`config.mk`:
```
export PLATFORM = ihp-sg13g2
export DESIGN_NAME = uart_tx_frame_ctrl_flat
export DESIGN_NICKNAME = d
export VERILOG_FILES = /design/src/rtl/uart_tx_pkg.sv /design/src/rtl/uart_tx_frame_ctrl_if.sv /design/src/rtl/uart_tx_serializer.sv /design/src/rtl/uart_tx_frame_ctrl.sv /design/src/flat_wrapper.sv
export SDC_FILE = /design/constraint.sdc
export NUM_CORES = 1
export LEC_CHECK = 0
export ABC_AREA = 0
export BUFFER_PORTS_ARGS = -buffer_cell sg13g2_buf_2
export CORE_AREA = 24 24 87 90
export CTS_BUF_LIST = sg13g2_buf_2 sg13g2_buf_4 sg13g2_buf_8
export DETAILED_ROUTE_END_ITERATION = 8
export DIE_AREA = 0 0 111 114
export PLACE_DENSITY = 0.69
export SETUP_SLACK_MARGIN = 0.3
export SLEW_MARGIN = 20
export SYNTH_ARGS = -nofsm -noshare
export SYNTH_HDL_FRONTEND = slang
export SYNTH_SLANG_ARGS = --single-unit
```
`constraint.sdc`:
```
create_clock -name clk -period 1.2 [get_ports clk]
set_input_delay 0.18 -clock clk [delete_from_list [all_inputs] [get_ports clk]]
set_output_delay 0.18 -clock clk [all_outputs]
set_load 0.01 [all_outputs]
```
`src/rtl/uart_tx_pkg.sv`:
```
// uart_tx_pkg: shared types and line levels for the UART TX framing path.
// Imported by the framing controller, its serializer and its interface users.
package uart_tx_pkg;

   typedef enum logic [2:0] {
      IDLE,
      START,
      DATA,
      PARITY,
      STOP
   } state_e;

   localparam logic IDLE_LEVEL  = 1'b1;
   localparam logic START_LEVEL = 1'b0;
   localparam logic STOP_LEVEL  = 1'b1;

   function automatic int clog2(input int n);
      int r;
      r = 0;
      for (int v = n - 1; v > 0; v = v >> 1) begin
         r++;
      end
      return r;
   endfunction

endpackage

```
`src/rtl/uart_tx_frame_ctrl_if.sv`:
```
// uart_tx_frame_ctrl_if: byte-side and line-side signals of the TX framer.
// master drives the byte request and parity bit; slave is the framer.
interface uart_tx_frame_ctrl_if #(
   parameter int DATA_WIDTH = 8
);

   logic [DATA_WIDTH-1:0] p_data;
   logic                  data_valid;
   logic                  par_en;
   logic                  par_bit;
   logic                  par_load;
   logic                  tx_out;
   logic                  busy;

   modport master (
      output p_data,
      output data_valid,
      output par_en,
      output par_bit,
      input  par_load,
      input  tx_out,
      input  busy
   );

   modport slave (
      input  p_data,
      input  data_valid,
      input  par_en,
      input  par_bit,
      output par_load,
      output tx_out,
      output busy
   );

endinterface

```
`src/rtl/uart_tx_serializer.sv`:
```
// uart_tx_serializer: data shift register and bit counter for one frame.
// ser_data is the LSB the register holds after the coming edge.
module uart_tx_serializer
   import uart_tx_pkg::*;
#(
   parameter int DATA_WIDTH = 8
) (
   input  logic                  clk,
   input  logic                  rst,
   input  logic                  load,
   input  logic                  ser_en,
   input  logic [DATA_WIDTH-1:0] data,
   output logic                  ser_data,
   output logic                  ser_done
);

   localparam int CW = (clog2(DATA_WIDTH) < 1) ? 1 : clog2(DATA_WIDTH);

   logic [DATA_WIDTH-1:0] shift_q, shift_d;
   logic [CW-1:0]         cnt_q, cnt_d;

   assign ser_done = (cnt_q == CW'(DATA_WIDTH - 1));
   assign ser_data = shift_d[0];

   always_comb begin
      shift_d = shift_q;
      cnt_d   = cnt_q;
      if (load) begin
         shift_d = data;
         cnt_d   = '0;
      end else if (ser_en) begin
         shift_d = shift_q >> 1;
         cnt_d   = ser_done ? '0 : cnt_q + 1'b1;
      end
   end

   always_ff @(posedge clk or posedge rst) begin
      if (rst) begin
         shift_q <= '0;
         cnt_q   <= '0;
      end else begin
         shift_q <= shift_d;
         cnt_q   <= cnt_d;
      end
   end

endmodule

```
`src/rtl/uart_tx_frame_ctrl.sv`:
```
// uart_tx_frame_ctrl: UART TX framing FSM and registered line driver.
// Sends start, data LSB first, optional parity and stop bits, one per clk.
module uart_tx_frame_ctrl
   import uart_tx_pkg::*;
#(
   parameter int DATA_WIDTH = 8,
   parameter int STOP_BITS  = 1
) (
   input logic                 clk,
   input logic                 rst,
   uart_tx_frame_ctrl_if.slave bus
);

   state_e state_q, state_d;
   logic   tx_q, tx_d;
   logic   busy_q, busy_d;
   logic   par_en_q, par_en_d;
   logic   stop_cnt_q, stop_cnt_d;
   logic   accept;
   logic   stop_last;
   logic   ser_data;
   logic   ser_done;

   assign accept    = (state_q == IDLE) && bus.data_valid;
   assign stop_last = (int'(stop_cnt_q) == STOP_BITS - 1);

   assign bus.par_load = accept;
   assign bus.tx_out   = tx_q;
   assign bus.busy     = busy_q;

   uart_tx_serializer #(
      .DATA_WIDTH(DATA_WIDTH)
   ) u_ser (
      .clk     (clk),
      .rst     (rst),
      .load    (accept),
      .ser_en  (state_q == DATA),
      .data    (bus.p_data),
      .ser_data(ser_data),
      .ser_done(ser_done)
   );

   always_ff @(posedge clk or posedge rst) begin
      if (rst) begin
         state_q    <= IDLE;
         tx_q       <= IDLE_LEVEL;
         busy_q     <= 1'b0;
         par_en_q   <= 1'b0;
         stop_cnt_q <= 1'b0;
      end else begin
         state_q    <= state_d;
         tx_q       <= tx_d;
         busy_q     <= busy_d;
         par_en_q   <= par_en_d;
         stop_cnt_q <= stop_cnt_d;
      end
   end

   always_comb begin
      state_d    = state_q;
      par_en_d   = accept ? bus.par_en : par_en_q;
      stop_cnt_d = (state_q == STOP) ? ~stop_cnt_q : 1'b0;
      unique case (state_q)
         IDLE:    if (bus.data_valid) state_d = START;
         START:   state_d = DATA;
         DATA:    if (ser_done) state_d = par_en_q ? PARITY : STOP;
         PARITY:  state_d = STOP;
         STOP:    if (stop_last) state_d = IDLE;
         default: state_d = IDLE;
      endcase
   end

   // Line level follows the state being entered, so tx_out is a clean flop.
   always_comb begin
      tx_d   = IDLE_LEVEL;
      busy_d = 1'b1;
      unique case (state_d)
         IDLE: begin
            tx_d   = IDLE_LEVEL;
            busy_d = 1'b0;
         end
         START:   tx_d = START_LEVEL;
         DATA:    tx_d = ser_data;
         PARITY:  tx_d = bus.par_bit;
         STOP:    tx_d = STOP_LEVEL;
         default: begin
            tx_d   = IDLE_LEVEL;
            busy_d = 1'b0;
         end
      endcase
   end

endmodule

```
`src/flat_wrapper.sv`:
```
// flat-port wrapper written by rule: the top's interface ports become plain ports
module uart_tx_frame_ctrl_flat import uart_tx_pkg::*;
#(
   parameter int DATA_WIDTH = 8,
   parameter int STOP_BITS  = 1
)
  (clk, rst, bus_p_data, bus_data_valid, bus_par_en, bus_par_bit, bus_par_load, bus_tx_out, bus_busy);
  uart_tx_frame_ctrl_if #(.DATA_WIDTH(DATA_WIDTH)) bus_i ();
  input logic clk;
  input logic rst;
  input wire logic [$bits(bus_i.p_data)-1:0] bus_p_data;
  input wire logic [$bits(bus_i.data_valid)-1:0] bus_data_valid;
  input wire logic [$bits(bus_i.par_en)-1:0] bus_par_en;
  input wire logic [$bits(bus_i.par_bit)-1:0] bus_par_bit;
  output wire logic [$bits(bus_i.par_load)-1:0] bus_par_load;
  output wire logic [$bits(bus_i.tx_out)-1:0] bus_tx_out;
  output wire logic [$bits(bus_i.busy)-1:0] bus_busy;
  assign bus_i.p_data = bus_p_data;
  assign bus_i.data_valid = bus_data_valid;
  assign bus_i.par_en = bus_par_en;
  assign bus_i.par_bit = bus_par_bit;
  assign bus_par_load = bus_i.par_load;
  assign bus_tx_out = bus_i.tx_out;
  assign bus_busy = bus_i.busy;
  uart_tx_frame_ctrl #(.DATA_WIDTH(DATA_WIDTH), .STOP_BITS(STOP_BITS)) u_core (.clk(clk), .rst(rst), .bus(bus_i));
endmodule
```
`ihp-sg13g2_excerpts/config.mk`:
```
# Some lines of ihp-sg13g2/config.mk
# The design's config.mk overrides what is set with ?=.
export DONT_USE_CELLS += \
sg13g2_lgcp_1 \
sg13g2_sighold \
sg13g2_slgcp_1 \
sg13g2_dfrbp_2
export CORE_MARGIN ?= 17.5
export PLACE_DENSITY ?= 0.65
export MIN_ROUTING_LAYER    ?= Metal2
export MAX_ROUTING_LAYER    ?= Metal5
```
`ihp-sg13g2_excerpts/tech.lef`:
```
# Some lines of ihp-sg13g2/lef/sg13g2_tech.lef
LAYER Metal1
  TYPE ROUTING ;
  DIRECTION HORIZONTAL ;
  PITCH 0.42 ;
  WIDTH 0.16 ;
END Metal1
LAYER Metal2
  TYPE ROUTING ;
  DIRECTION VERTICAL ;
  PITCH 0.48 ;
  WIDTH 0.20 ;
END Metal2
LAYER Metal3
  TYPE ROUTING ;
  DIRECTION HORIZONTAL ;
  PITCH 0.42 ;
  WIDTH 0.20 ;
END Metal3
LAYER Metal4
  TYPE ROUTING ;
  DIRECTION VERTICAL ;
  PITCH 0.48 ;
  WIDTH 0.20 ;
END Metal4
LAYER Metal5
  TYPE ROUTING ;
  DIRECTION HORIZONTAL ;
  PITCH 0.42 ;
  WIDTH 0.20 ;
END Metal5
# Some lines of ihp-sg13g2/lef/sg13g2_stdcell.lef
SITE CoreSite
  CLASS CORE ;
  SIZE 0.48 BY 3.78 ;
END CoreSite
```
`ihp-sg13g2_excerpts/setRC.tcl`:
```
# Some lines of ihp-sg13g2/setRC.tcl
# kohm/um and pF/um, for estimates until the routed wires are extracted.
set_layer_rc -layer Metal2 -resistance 2.53519E-03 -capacitance 1.69121E-04
set_layer_rc -layer Metal3 -resistance 1.54329E-03 -capacitance 1.82832E-04
set_layer_rc -layer Metal4 -resistance 6.31424E-04 -capacitance 1.66454E-04
set_layer_rc -layer Metal5 -resistance 6.84051E-04 -capacitance 8.57431E-05
set_wire_rc -signal -resistance 2.07259E-03 -capacitance 1.73072E-04
set_wire_rc -clock -resistance 2.48603E-03 -capacitance 1.44812E-04
```
`ihp-sg13g2_excerpts/cells.lib`:
```
/* Excerpt of the cell library that the flow read, with its values unchanged. It holds, for a
   selection of cell families, the type with the most total area after synthesis of the first run.
   It also covers part of the worst setup path after synthesis of the first run. Some of that path's
   arcs have their delay table, in full. Where several tables fit an arc's edges, the slowest sets
   its delay; tables that set no delay on this path are left out. Other cells, attributes and tables
   are omitted. */
/* ihp-sg13g2/lib/sg13g2_stdcell_typ_1p20V_25C.lib */
library (sg13g2_stdcell_typ_1p20V_25C) {
  delay_model : table_lookup;
  capacitive_load_unit (1,pf);
  leakage_power_unit : "1pW";
  time_unit : "1ns";
  voltage_unit : "1V";
  nom_temperature : 25;
  nom_voltage : 1.2;
  operating_conditions (sg13g2_stdcell_typ_1p20V_25C) {
    process : 1;
    temperature : 25;
    voltage : 1.2;
  }
  lu_table_template (TIMING_DELAY_7x7ds1) {
    variable_1 : input_net_transition;
    variable_2 : total_output_net_capacitance;
  }
  cell (sg13g2_a22oi_1) {
    area : 10.8486;
    cell_leakage_power : 138.865;
    pin (Y) {
      direction : "output";
      function : "!((A1*A2)+(B1*B2))";
    }
    pin (A1) {
      direction : "input";
      capacitance : 0.00310361;
    }
    pin (A2) {
      direction : "input";
      capacitance : 0.00309569;
    }
    pin (B1) {
      direction : "input";
      capacitance : 0.00303787;
    }
    pin (B2) {
      direction : "input";
      capacitance : 0.00301539;
    }
  }
  cell (sg13g2_buf_16) {
    area : 45.36;
    pin (X) {
      direction : "output";
      function : "A";
      timing () {
        related_pin : "A";
        timing_sense : positive_unate;
        timing_type : combinational;
        cell_fall (TIMING_DELAY_7x7ds1) {
          index_1 ("0.0186, 0.0966, 0.174, 0.3294, 0.6408, 1.263, 2.5074");
          index_2 ("0.001, 0.3744, 0.624, 1.0368, 1.728, 2.88, 4.8");
          values ( \
            "0.0631229, 0.12956, 0.165312, 0.223308, 0.320019, 0.480939, 0.749005", \
            "0.100157, 0.167888, 0.203552, 0.261638, 0.358405, 0.519348, 0.78702", \
            "0.124746, 0.194519, 0.230303, 0.288416, 0.385101, 0.546034, 0.813954", \
            "0.160312, 0.234926, 0.270804, 0.328902, 0.425571, 0.586231, 0.854067", \
            "0.208986, 0.292811, 0.329244, 0.386726, 0.482565, 0.643289, 0.910704", \
            "0.26891, 0.367907, 0.406347, 0.464199, 0.560185, 0.719694, 0.985989", \
            "0.346639, 0.465055, 0.50836, 0.569306, 0.66554, 0.826143, 1.0922" \
          );
        }
      }
    }
    pin (A) {
      direction : "input";
      capacitance : 0.0170499;
    }
  }
  cell (sg13g2_dfrbpq_1) {
    area : 48.9888;
    cell_leakage_power : 510.516;
    pin (Q) {
      direction : "output";
      function : "IQ";
    }
    pin (CLK) {
      direction : "input";
      capacitance : 0.00276968;
    }
    pin (D) {
      direction : "input";
      capacitance : 0.00141962;
    }
    pin (RESET_B) {
      direction : "input";
      capacitance : 0.00508666;
    }
    ff (IQ,IQN) {
      clear : "RESET_B'";
      clocked_on : "CLK";
      next_state : "D";
    }
  }
  cell (sg13g2_inv_1) {
    area : 5.4432;
    cell_leakage_power : 63.0032;
    pin (Y) {
      direction : "output";
      function : "!(A)";
    }
    pin (A) {
      direction : "input";
      capacitance : 0.00286745;
    }
  }
  cell (sg13g2_mux2_1) {
    area : 18.144;
    pin (X) {
      direction : "output";
      function : "(!S*A0)+(S*A1)";
      timing () {
        related_pin : "S";
        timing_sense : negative_unate;
        timing_type : combinational;
        when : "(A0 * !A1)";
        cell_fall (TIMING_DELAY_7x7ds1) {
          index_1 ("0.0186, 0.0966, 0.174, 0.3294, 0.6408, 1.263, 2.5074");
          index_2 ("0.001, 0.0234, 0.039, 0.0648, 0.108, 0.18, 0.3");
          values ( \
            "0.138607, 0.204684, 0.240811, 0.299048, 0.395457, 0.555442, 0.821987", \
            "0.171992, 0.237997, 0.274246, 0.332492, 0.428918, 0.58914, 0.855724", \
            "0.193266, 0.259153, 0.295551, 0.353757, 0.450214, 0.610351, 0.876965", \
            "0.223782, 0.289763, 0.326061, 0.384371, 0.480781, 0.640974, 0.90745", \
            "0.268417, 0.334422, 0.370815, 0.429111, 0.525507, 0.685743, 0.952196", \
            "0.330238, 0.396961, 0.433315, 0.491585, 0.588106, 0.748273, 1.01484", \
            "0.412935, 0.481315, 0.517845, 0.576458, 0.672935, 0.833431, 1.0999" \
          );
        }
      }
    }
    pin (A0) {
      direction : "input";
      capacitance : 0.00278055;
    }
    pin (A1) {
      direction : "input";
      capacitance : 0.00288461;
    }
    pin (S) {
      direction : "input";
      capacitance : 0.00505031;
    }
  }
  cell (sg13g2_nor2_1) {
    area : 7.2576;
    cell_leakage_power : 82.9235;
    pin (Y) {
      direction : "output";
      function : "!(A+B)";
    }
    pin (A) {
      direction : "input";
      capacitance : 0.00304068;
    }
    pin (B) {
      direction : "input";
      capacitance : 0.00291906;
    }
  }
  cell (sg13g2_nor4_2) {
    area : 21.7728;
    pin (Y) {
      direction : "output";
      function : "!(A+B+C+D)";
      timing () {
        related_pin : "B";
        timing_sense : negative_unate;
        timing_type : combinational;
        cell_rise (TIMING_DELAY_7x7ds1) {
          index_1 ("0.0186, 0.0966, 0.174, 0.3294, 0.6408, 1.263, 2.5074");
          index_2 ("0.001, 0.0468, 0.078, 0.1296, 0.216, 0.36, 0.6");
          values ( \
            "0.106402, 0.381209, 0.565723, 0.870422, 1.38039, 2.23012, 3.64633", \
            "0.131772, 0.407908, 0.592791, 0.898184, 1.40872, 2.25888, 3.6756", \
            "0.148284, 0.429142, 0.614416, 0.91995, 1.43094, 2.28123, 3.69725", \
            "0.171035, 0.469407, 0.655678, 0.961455, 1.47611, 2.32276, 3.73989", \
            "0.198486, 0.541047, 0.735455, 1.04524, 1.55715, 2.40812, 3.82583", \
            "0.229612, 0.652975, 0.869757, 1.19948, 1.724, 2.5772, 3.99471", \
            "0.283305, 0.82364, 1.08197, 1.45514, 2.02385, 2.90841, 4.33699" \
          );
        }
      }
    }
    pin (A) {
      direction : "input";
      capacitance : 0.00575888;
    }
    pin (B) {
      direction : "input";
      capacitance : 0.00571716;
    }
    pin (C) {
      direction : "input";
      capacitance : 0.00567206;
    }
    pin (D) {
      direction : "input";
      capacitance : 0.00553397;
    }
  }
  cell (sg13g2_o21ai_1) {
    area : 9.072;
    cell_leakage_power : 126.64;
    pin (Y) {
      direction : "output";
      function : "!((A1+A2)*B1)";
    }
    pin (A1) {
      direction : "input";
      capacitance : 0.00337155;
    }
    pin (A2) {
      direction : "input";
      capacitance : 0.0033406;
    }
    pin (B1) {
      direction : "input";
      capacitance : 0.00320963;
    }
  }
}
```
# --- Cells and area after synthesis of the first run, for the excerpt's cell types ---
synth_cell_usage:
  columns: ["cell_type", "count", "area_um2"]
  rows:
  - ["dfrbpq_1", 18, 881.8]
  - ["o21ai_1", 10, 90.7]
  - ["inv_1", 12, 65.3]
  - ["a22oi_1", 6, 65.1]
  - ["nor2_1", 8, 58.1]
  - ["buf_16", 1, 45.4]
  - ["mux2_1", 2, 36.3]
  - ["nor4_2", 1, 21.8]
  - ["types not in the excerpt (14)", 30, 319.3]
  - ["all cells", 88, 1583.7]

# --- Worst setup path after synthesis of the first run, arc by arc ---
# Ideal clock, no wire load.
synth_launch:
  path_kind: "reg2reg"
  launch_clk_at_ns: 0.0000
synth_path_arcs:
  columns: ["cell_type", "arc", "edge_in_out", "in_slew_ns", "fanout", "load_cap_pF", "cell_delay_ns"]
  rows:
  - ["dfrbpq_1", "CLK->Q", "rise->fall", 0.0000, 1, 0.0168, 0.1839]
  - ["buf_16", "A->X", "fall->fall", 0.0597, 10, 0.0317, 0.0881]
  - ["nor4_2", "B->Y", "fall->rise", 0.0233, 7, 0.0269, 0.2634]
  - ["buf_8", "A->X", "rise->rise", 0.2846, 10, 0.0393, 0.1599]
  - ["mux2_1", "S->X", "rise->fall", 0.0443, 1, 0.0014, 0.1509]
synth_capture:
  arrival_ns: 0.8462
  t_required_ns: 1.0783
  path_slack_ns: 0.2321

==> results of run 1 <==
[final cells by class]
type / count / share of cell area
repair buffers: 32 / 0.1618
clock inverters: 2 / 0.005848
multi-input cells: 54 / 0.2963
flip-flops and latches: 18 / 0.4766
clock buffers: 5 / 0.02437
inverters: 12 / 0.03509
[power by group]
| part | switching (uW) | internal (uW) | total (uW) |
|---|---|---|---|
| clock network | 131 | 87.8 | 219 |
| logic | 340 | 336 | 676 |
| registers | 107 | 1180 | 1280 |
[sequential cells by signal, summed over array words and instances, names as in the netlist]
signal / cells
u_core.u_ser.shift_q: 8
u_core.state_q: 3
u_core.u_ser.cnt_q: 3
u_core.bus.busy: 1
u_core.bus.tx_out: 1
u_core.par_en_q: 1
u_core.stop_cnt_q: 1
[cells in the mapped netlist, drive strengths merged]
cell type | instances | area share
a21oi | 3 | 0.017
and3 | 1 | 0.0080
or2 | 1 | 0.0057
nor2b | 1 | 0.0057
inv | 12 | 0.041
dfrbpq | 18 | 0.56
nand3 | 3 | 0.017
and4 | 1 | 0.0092
a22oi | 6 | 0.041
nor2 | 8 | 0.037
nand2 | 5 | 0.023
nor3 | 5 | 0.029
mux2 | 2 | 0.023
xnor2 | 3 | 0.027
nor4 | 2 | 0.021
nand2b | 2 | 0.011
buf | 4 | 0.064
and2 | 1 | 0.0057
o21ai | 10 | 0.057
[worst paths after layout]
check / to / slack (ps)
max reg2reg: u_core.u_ser.shift_q[1] / 290
min reg2reg: u_core.stop_cnt_q / 250
max: bus_par_load / 270
min: u_core.u_ser.shift_q[7] / 150
min in group asynchronous: u_core.par_en_q / 330
max in group asynchronous: u_core.stop_cnt_q / 600
[per-layer routing]
layer / track usage / vias to the layer above / wire length (um)
Metal2: 0.08330 / 321 / 1435
Metal4: 0 / 0 / 86
Metal5: 0 / - / 0
Metal3: 0.05598 / 26 / 1339
Metal1: - / 376 / -
[stage by stage]
stage,instance area (um^2),setup WS (ps)
2_1_floorplan,1588,289.1
5_1_grt,1862,192.2
6_report,1862,274.1
4_1_cts,1796,261.0
3_5_place_dp,1673,152.1
3_3_place_gp,1673,185.4
[kinds of logic (layout without fill, tap and decap cells)]
family	Yosys count	in the layout	share of synthesized area
and+or+nand+nor	30	30	0.1718
AOI/OAI and AO/OA	19	19	0.1156
DFF	18	18	0.5568
buffers and inverters	16	51	0.1054
xor gates and xnor gates	3	3	0.02750
muxes	2	2	0.02291
[critical path: stages (launching register included)]
cell and delay (ps):
dfrbpq_2 200, nor4_2 160, buf_2 130, buf_8 70
[repair_timing]
action | 4_1_cts | 5_1_grt
hold buffers | 0 | 0
pin swaps | 1 | 3
cloned | 0 | 0
setup buffers | 6 | 4
hold endpoints to repair | 0 | 0
endpoints found under the setup margin | 13 | 13
resized for setup | 5 | 8
==> out/results.txt, run 1 <==
Max-fanout violation count -> 0
Buffers on Ports -> 15
Worst setup SP type -> register
First-pass GRT wire length -> 4.550 mm
Fin Clk Skew -> 6.521 ps
Crit path DAT -> 750 ps
Final setup violation count -> 0
1st-iter DRT viols -> 64
Via count -> 723
CP Launch Point -> u_core.state_q[2]
Syn Inst Count -> 88
All-Layer GR Usage -> 0.03394
Status -> finished, final reports clean
Total power -> 2179 uW
Fmax -> 1080 MHz
Mapped Avg Cell Area -> 18.00 um^2
Max-cap viol count -> 0
RSZ-0062 raised after global routing -> yes
Routed vias/inst -> 5.878
Register Area -> 887.2 um^2
Core Util, Final -> 0.4895
CTS H-tree depth -> 2
Filler instances -> 223
Most common cell after layout, fill and taps aside -> buf_2
Area taken by multi-input logic gates -> 551.6 um^2
Synth warnings -> 1
Worst Path Max Fanout -> 3
Final min period -> 925.9 ps
Vias in the first global route -> 717
Crit path capture type -> output port
Cell Area, Synth -> 1584 um^2
Syn nets -> 101
Worst-margin pin slew -> 199.0 ps
Post-DP HPWL -> 2.112 mm
DIE WIDTH -> 111 um
# rows -> 16
Antenna cells -> 0
Hold depth -> 3
# placed instances -> 106
Fin cells -> 123
Gpl congestion -> 0.4895
Final Hold Fails -> 0
Setup TNS -> 0 ps
Area Growth Syn to Fin -> 17.53%
Routed WL per cell -> 23.27 um
Worst-skew pair later-pin latency -> 190 ps
Share of layout cells above drive strength 1 -> 0.2764
Die Y -> 114 um
Final nets -> 136
Pwr dens -> 1171 nW/um^2
Die area -> 12,650 um^2
Hold WC Path Type -> input pin to register
R2R depth -> 6
I/O pin cnt -> 16
Seq/Total Area, Yosys -> 0.5568
N_taps -> 0
CP required -> 1020 ps
Seq cells post-synth -> 18
Worst-path clk slew -> 60 ps
Final WL -> 2.862 mm
Commonest non-fill, non-tap cells in the layout -> buf_2, dfrbpq_1, inv_1
Antenna viol nets, final -> 0
CP Class -> register to output port
Hold wc startpoint -> bus_p_data[7]
Slew Limit Fails -> 0
Leakage -> 0.1305 uW
Number of library cell types mapped by synthesis -> 22
R2r startpoint -> u_core.state_q[2]
Clk sinks -> 18
Final period util -> 0.7716
Maximum vdd drop -> 7.946 mV
Initial antenna violation count -> 0
GR Overflow Total -> 0
Initial Utilization -> 0.4165
Slew HR -> 0.9206
Num CTS Buffers -> 5
CTS tree -> done
Clock root buffer -> buf_2
Pre-Repair DR Iteration Count -> 4
DRC viols -> 0
Area of the core -> 3803 um^2
WHS -> 150.1 ps
Clk buf depth -> 2
Pin count of the biggest net entering global routing -> 9
No activity file was read; power rests on OpenSTA's default activity.
==> run 2: changes to the inputs <==
==> constraint.sdc (replaced) <==
create_clock -name clk -period 0.9 [get_ports clk]
set_input_delay 0.135 -clock clk [delete_from_list [all_inputs] [get_ports clk]]
set_output_delay 0.135 -clock clk [all_outputs]
set_load 0.01 [all_outputs]
==> run 2 against run 1 <==
- clock skew increased by 8.2 ps
- critical path depth increased by 2
- first-iteration DRC count decreased by 36%
- via count increased by 4.3%
- worst hold slack got worse by 48 ps
- the run now ends with setup timing unresolved
- global-route usage increased by 0.082 points
- register-to-register slack got worse by 340 ps
- critical path type is now register to register
- sequential power increased by 34%
- design area increased by 9.3%
- count of clock-buffer cells in the layout unchanged
- largest cell class unchanged
- die area unchanged
- flip-flop and latch count unchanged
==> out/results.txt, run 2 (synthesized netlist as in run 1, its figures left out) <==
N_taps -> 0 (unchanged)
Clock root buffer -> buf_2 (unchanged)
CP Class -> register to register (was register to output port)
Fmax -> 1052 MHz
Max-cap viol count -> 0 (unchanged)
Cell Chain, Critical Path -> buf_1 -> nand2b_1 -> nor2_2 -> mux2_1 -> mux2_1 (was nor4_2 -> buf_2 -> buf_8)
Routed vias/inst -> 5.891 (was 5.878)
Setup TNS -> -158.2 ps (was 0 ps)
First-pass GRT wire length -> 4.586 mm (was 4.550 mm)
Area Growth Syn to Fin -> 28.41% (was 17.53%)
DIE WIDTH -> 111 um (unchanged)
Total power -> 3170 uW (was 2179 uW)
Vias in the first global route -> 761 (was 717)
Final Hold Fails -> 0 (unchanged)
CTS H-tree depth -> 2 (unchanged)
R2R depth -> 5 (was 6)
Most common cell after layout, fill and taps aside -> buf_2 (unchanged)
Worst Path Max Fanout -> 4 (was 3)
Post-DP HPWL -> 2.058 mm (was 2.112 mm)
Worst setup SP type -> register (unchanged)
Worst path slowest cell -> dfrbpq_2 (unchanged)
1st-iter DRT viols -> 41 (was 64)
Slew HR -> 0.8996 (was 0.9206)
RSZ-0062 raised after global routing -> yes (unchanged)
Commonest non-fill, non-tap cells in the layout -> buf_2, inv_1, dfrbpq_1 (was buf_2, dfrbpq_1, inv_1)
Psw -> 845.0 uW (was 577.7 uW)
Crit path DAT -> 1030 ps (was 750 ps)
Hold wc startpoint -> bus_p_data[7] (unchanged)
Leakage -> 0.1248 uW (was 0.1305 uW)
Worst-skew pair later-pin latency -> 200 ps (was 190 ps)
Fin cells -> 128 (was 123)
Failing checks -> setup timing
# placed instances -> 109 (was 106)
Die Y -> 114 um (unchanged)
Crit path capture type -> register (was output port)
Hold WC Path Type -> input pin to register (unchanged)
Hold depth -> 3 (unchanged)
Buffers on Ports -> 15 (unchanged)
Clk buf depth -> 2 (unchanged)
Worst-path clk slew -> 70 ps (was 60 ps)
All-Layer GR Usage -> 0.03476 (was 0.03394)
R2r endpoint -> u_core.u_ser.shift_q[0] (was u_core.u_ser.shift_q[1])
Routed WL per cell -> 23.78 um (was 23.27 um)
Via count -> 754 (was 723)
Initial Utilization -> 0.4165 (unchanged)
Worst slack at placement -> -4.631 ps (was 152.1 ps)
Top cell by count, worst path -> mux2_1
# rows -> 16 (unchanged)
Num CTS Buffers -> 5 (unchanged)
Initial antenna violation count -> 0 (unchanged)
Final period util -> 1.056
Clk sinks -> 18 (unchanged)
P_int -> 2325 uW (was 1602 uW)
Pwr dens -> 1559 nW/um^2 (was 1171 nW/um^2)
Largest regs -> u_core.u_ser.shift_q (8), u_core.state_q (3), u_core.u_ser.cnt_q (3) (unchanged)
I/O pin cnt -> 16 (unchanged)
Comb pwr share -> 0.366 (was 0.310)
Crit path buf inv count -> 1 (was 2)
Max reg flops -> 8 (unchanged)
Share of layout cells above drive strength 1 -> 0.3906 (was 0.2764)
Status -> finished, violations left (was finished, final reports clean)
CTS tree -> done (unchanged)
Fin Clk Skew -> 14.75 ps (was 6.521 ps)
Core Util, Final -> 0.5348 (was 0.4895)
Max-fanout violation count -> 0 (unchanged)
CP delay by family, top -> multiplexers (was flip-flops)
Maximum vdd drop -> 10.46 mV (was 7.946 mV)
Slew Limit Fails -> 0 (unchanged)
Hold EP -> u_core.u_ser.shift_q[7] (unchanged)
Gpl congestion -> 0.4896 (was 0.4895)
Die area -> 12,650 um^2 (unchanged)
Part of the power in the clock network -> 0.093 (was 0.100)
Final nets -> 141 (was 136)
Seq pwr share -> 0.541 (was 0.589)
Switching part of the total -> 0.2665 (was 0.2651)
Setup ws final -> -50.44 ps (was 274.1 ps)
Pin count of the biggest net entering global routing -> 9 (unchanged)
DRC viols -> 0 (unchanged)
Most flop-heavy register -> u_core.u_ser.shift_q (unchanged)
Worst-margin pin slew -> 251.7 ps (was 199.0 ps)
Reg-to-reg slack, setup -> -50 ps (was 290 ps)
Antenna viol nets, final -> 0 (unchanged)
CP required -> 980 ps (was 1020 ps)
Final WL -> 3.044 mm (was 2.862 mm)
Area of the core -> 3803 um^2 (unchanged)
Final setup violation count -> 9 (was 0)
CTS Hold Bufs -> 0 (unchanged)
GR Overflow Total -> 0 (unchanged)
Final min period -> 950.4 ps
Pre-Repair DR Iteration Count -> 4 (unchanged)
Antenna cells -> 0 (unchanged)
R2r startpoint -> u_core.state_q[2] (unchanged)
Crit-path max cell delay -> 210 ps (was 200 ps)
[run 2: changes by cell type in the layout (fill, tap and decap cells not counted), sizes merged]
cell,delta
buf,+5
[run 2: power by group through the flow]
stage               logic (uW)  registers (uW)  clock network [uW]
finish                    1160            1710                 295
global route              1280            1740                 336
CTS                        943            1710                 300
detailed placement         726            1740                   0
global placement           718            1730                   0
floorplan                  665            1710                   0
[run 2: per-stage QoR]
step                instance area [um^2]  hold WS [ps]
floorplan                           1591         230.6
global placement                    1702         241.7
detailed placement                  1702         251.7
CTS                                 1903         92.83
global route                        2034         84.57
finish                              2034         102.6
[run 2: area by class of cell]
type / count / area, um^2
flip-flops and latches: 18 / 890.9
fillers: 216 / 1769
multi-input cells: 54 / 587.9
clock inverters: 2 / 10.89
inverters: 12 / 67.13
clock buffers: 5 / 45.36
repair buffers: 37 / 431.8
[run 2: worst max path at each step]
stage                      startpoint                 endpoint  slack [ps]  cells past startpoint
floorplan           u_core.state_q[0]  u_core.u_ser.shift_q[0]         -10                      4
global placement       bus_data_valid  u_core.u_ser.shift_q[0]          20                      5
detailed placement     bus_data_valid  u_core.u_ser.shift_q[0]          -5                      5
finish              u_core.state_q[2]  u_core.u_ser.shift_q[0]         -50                      5
global route        u_core.state_q[2]  u_core.u_ser.shift_q[0]         -90                      5
CTS                 u_core.state_q[2]             bus_par_load          -5                      3
[run 2: layer usage]
metal   GRT usage  vias up  wire (um)
Metal1          -      387          -
Metal2    0.08639      351       1608
Metal3    0.05655       16       1390
Metal4          0        0         45
Metal5          0        -          0
[run 2: timing repair]
action | in CTS | in global routing
gates resized for setup | 19 | 12
pin swaps | 9 | 4
hold endpoints to repair | 0 | 0
setup buffers | 6 | 6
setup endpoints to repair | 20 | 21
[run 2: tightest hold or removal path, delay by kind of cell]
family	cells	cell delay [ps]
buffers and inverters	1	60
AOI/OAI and AO/OA	1	40
and+or+nand+nor	1	30
==> run 3: changes to the inputs <==
==> constraint.sdc (replaced) <==
create_clock -name clk -period 1 [get_ports clk]
set_input_delay 0.15 -clock clk [delete_from_list [all_inputs] [get_ports clk]]
set_output_delay 0.15 -clock clk [all_outputs]
set_load 0.01 [all_outputs]
==> run 3 against run 2 <==
- the run now ends clean
- clock skew shrank 14 ps
- final cell count is 1.6% lower
- count of clock-buffer cells in the layout did not move
- sequential share of layout area about the same
- critical path depth fell by 2
==> out/results.txt, run 3 (synthesized netlist as in run 1, its figures left out) <==
Worst-path clk slew -> 60 ps (was 70 ps)
Num CTS Buffers -> 5 (unchanged)
Die Y -> 114 um (unchanged)
GR Overflow Total -> 0 (unchanged)
Leakage -> 0.1226 uW (was 0.1248 uW)
Final min period -> 947.4 ps
Final setup violation count -> 0 (was 9)
Comb pwr share -> 0.379 (was 0.366)
Design area -> 2032 um^2 (was 2034 um^2)
Crit path DAT -> 800 ps (was 1030 ps)
Setup ws final -> 52.60 ps (was -50.44 ps)
Gpl congestion -> 0.4906 (was 0.4896)
Final Hold Fails -> 0 (unchanged)
Largest regs -> u_core.u_ser.shift_q (8), u_core.state_q (3), u_core.u_ser.cnt_q (3) (unchanged)
Clk sinks -> 18 (unchanged)
Vias in the first global route -> 760 (was 761)
Worst slack at placement -> 42.26 ps (was -4.631 ps)
Part of the power in the clock network -> 0.092 (was 0.093)
RSZ-0062 raised after global routing -> yes (unchanged)
Cell Area, Placed -> 1691 um^2 (was 1702 um^2)
Commonest non-fill, non-tap cells in the layout -> buf_2, inv_1, dfrbpq_1 (unchanged)
Clk buf depth -> 2 (unchanged)
Max reg flops -> 8 (unchanged)
Worst Path Max Fanout -> 2 (was 4)
Share of layout cells above drive strength 1 -> 0.4048 (was 0.3906)
Die area -> 12,650 um^2 (unchanged)
N_taps -> 0 (unchanged)
All-Layer GR Usage -> 0.03550 (was 0.03476)
Max-fanout violation count -> 0 (unchanged)
CP required -> 850 ps (was 980 ps)
Metal4 GRT Util -> 0 (unchanged)
Area Growth Syn to Fin -> 28.29% (was 28.41%)
Crit path capture type -> output port (was register)
Via count -> 752 (was 754)
Core Util, Final -> 0.5344 (was 0.5348)
Routed WL per cell -> 25.77 um (was 23.78 um)
Slew Limit Fails -> 0 (unchanged)
Switching part of the total -> 0.2733 (was 0.2665)
Seq pwr share -> 0.530 (was 0.541)
Status -> finished, final reports clean (was finished, violations left)
Worst-skew pair later-pin latency -> 200 ps (about the same)
Antenna viol nets, final -> 0 (unchanged)
Pwr dens -> 1439 nW/um^2 (was 1559 nW/um^2)
DRC viols -> 0 (unchanged)
# rows -> 16 (unchanged)
P_int -> 2125 uW (was 2325 uW)
Psw -> 799.3 uW (was 845.0 uW)
Global-route Metal3 utilization -> 0.06110 (was 0.05655)
Area of the core -> 3803 um^2 (unchanged)
Routed vias/inst -> 5.968 (was 5.891)
Worst setup SP type -> register (unchanged)
I/O pin cnt -> 16 (unchanged)
Pre-Repair DR Iteration Count -> 4 (unchanged)
Pin count of the biggest net entering global routing -> 9 (unchanged)
CTS H-tree depth -> 2 (unchanged)
1st-iter DRT viols -> 37 (was 41)
Final nets -> 139 (was 141)
Worst-margin pin slew -> 200.1 ps (was 251.7 ps)
Slew HR -> 0.9202 (was 0.8996)
Initial Utilization -> 0.4165 (unchanged)
Max-cap viol count -> 0 (unchanged)
DIE WIDTH -> 111 um (unchanged)
Filler instances -> 224 (was 216)
CP Class -> register to output port (was register to register)
Antenna cells -> 0 (unchanged)
Final period util -> 0.9474
# placed instances -> 108 (was 109)
Gr busiest metal -> Metal2 (unchanged)
Most flop-heavy register -> u_core.u_ser.shift_q (unchanged)
Post-DP HPWL -> 2.172 mm (was 2.058 mm)
Fmax -> 1056 MHz
Initial antenna violation count -> 0 (unchanged)
Most common cell after layout, fill and taps aside -> buf_2 (unchanged)
Clock root buffer -> buf_2 (unchanged)
Setup TNS -> 0 ps (was -158.2 ps)
CTS Hold Bufs -> 0 (unchanged)
Maximum vdd drop -> 9.701 mV (was 10.46 mV)
CTS tree -> done (unchanged)
Metal2 layer usage reported by global route -> 0.08369 (was 0.08639)
Fin Clk Skew -> 0.5265 ps (was 14.75 ps)
Buffers on Ports -> 15 (unchanged)
Fin cells -> 126 (was 128)
First-pass GRT wire length -> 4.665 mm (was 4.586 mm)
Hold WC Path Type -> input pin to register (unchanged)
Final WL -> 3.247 mm (was 3.044 mm)
run 3: path summary, 6_finish.rpt:
kind | from | endpoint | slack [ps] | cells after the start
min reg2reg | u_core.stop_cnt_q | u_core.stop_cnt_q | 260 | 1
max | u_core.state_q[2] | bus_par_load | 50 | 3
min | bus_p_data[7] | u_core.u_ser.shift_q[7] | 110 | 3
max in group asynchronous | rst | u_core.bus.tx_out | 480 | 3
min in group asynchronous | rst | u_core.u_ser.shift_q[7] | 250 | 2
max reg2reg | u_core.state_q[2] | u_core.u_ser.shift_q[0] | 60 | 5
run 3: worst max-delay path, stage by stage, from the launching register on:
cell and delay, ps:
dfrbpq_2 200, nor4_2 190, buf_2 140, buf_8 70
run 3: power by group through the flow:
stage | combinational [uW] | clock [uW] | sequential (uW)
CTS | 878 | 273 | 1550
global placement | 635 | 0 | 1560
global route | 1200 | 310 | 1570
detailed placement | 660 | 0 | 1570
finish | 1110 | 269 | 1550
floorplan | 598 | 0 | 1530
run 3: metrics by stage:
| stage | total power (uW) | hold slack, ps |
|---|---|---|
| floorplan | 2131 | 231.4 |
| global placement | 2191 | 243.8 |
| detailed placement | 2229 | 248.0 |
| CTS | 2697 | 111.6 |
| global route | 3078 | 93.92 |
| finish | 2925 | 109.8 |
run 3: routing by layer:
metal	share of wire	routed length [um]
Metal5	0	0
Metal4	0.049	159
Metal3	0.45	1460
Metal2	0.50	1627
run 3: final cells by class:
class	count	area, um^2	share of cell area
inverters	12	65.32	0.03214
flip-flops and latches	18	890.9	0.4384
repair buffers	35	426.4	0.2098
multi-input cells	54	593.3	0.2920
clock buffers	5	45.36	0.02232
clock inverters	2	10.89	0.005357
run 3: repair_timing:
| action | in CTS | in global routing |
|---|---|---|
| setup endpoints to repair | 18 | 19 |
| setup buffers | 10 | 1 |
| pin swaps | 7 | 4 |
| cloned | 0 | 0 |
| gates resized for setup | 18 | 15 |
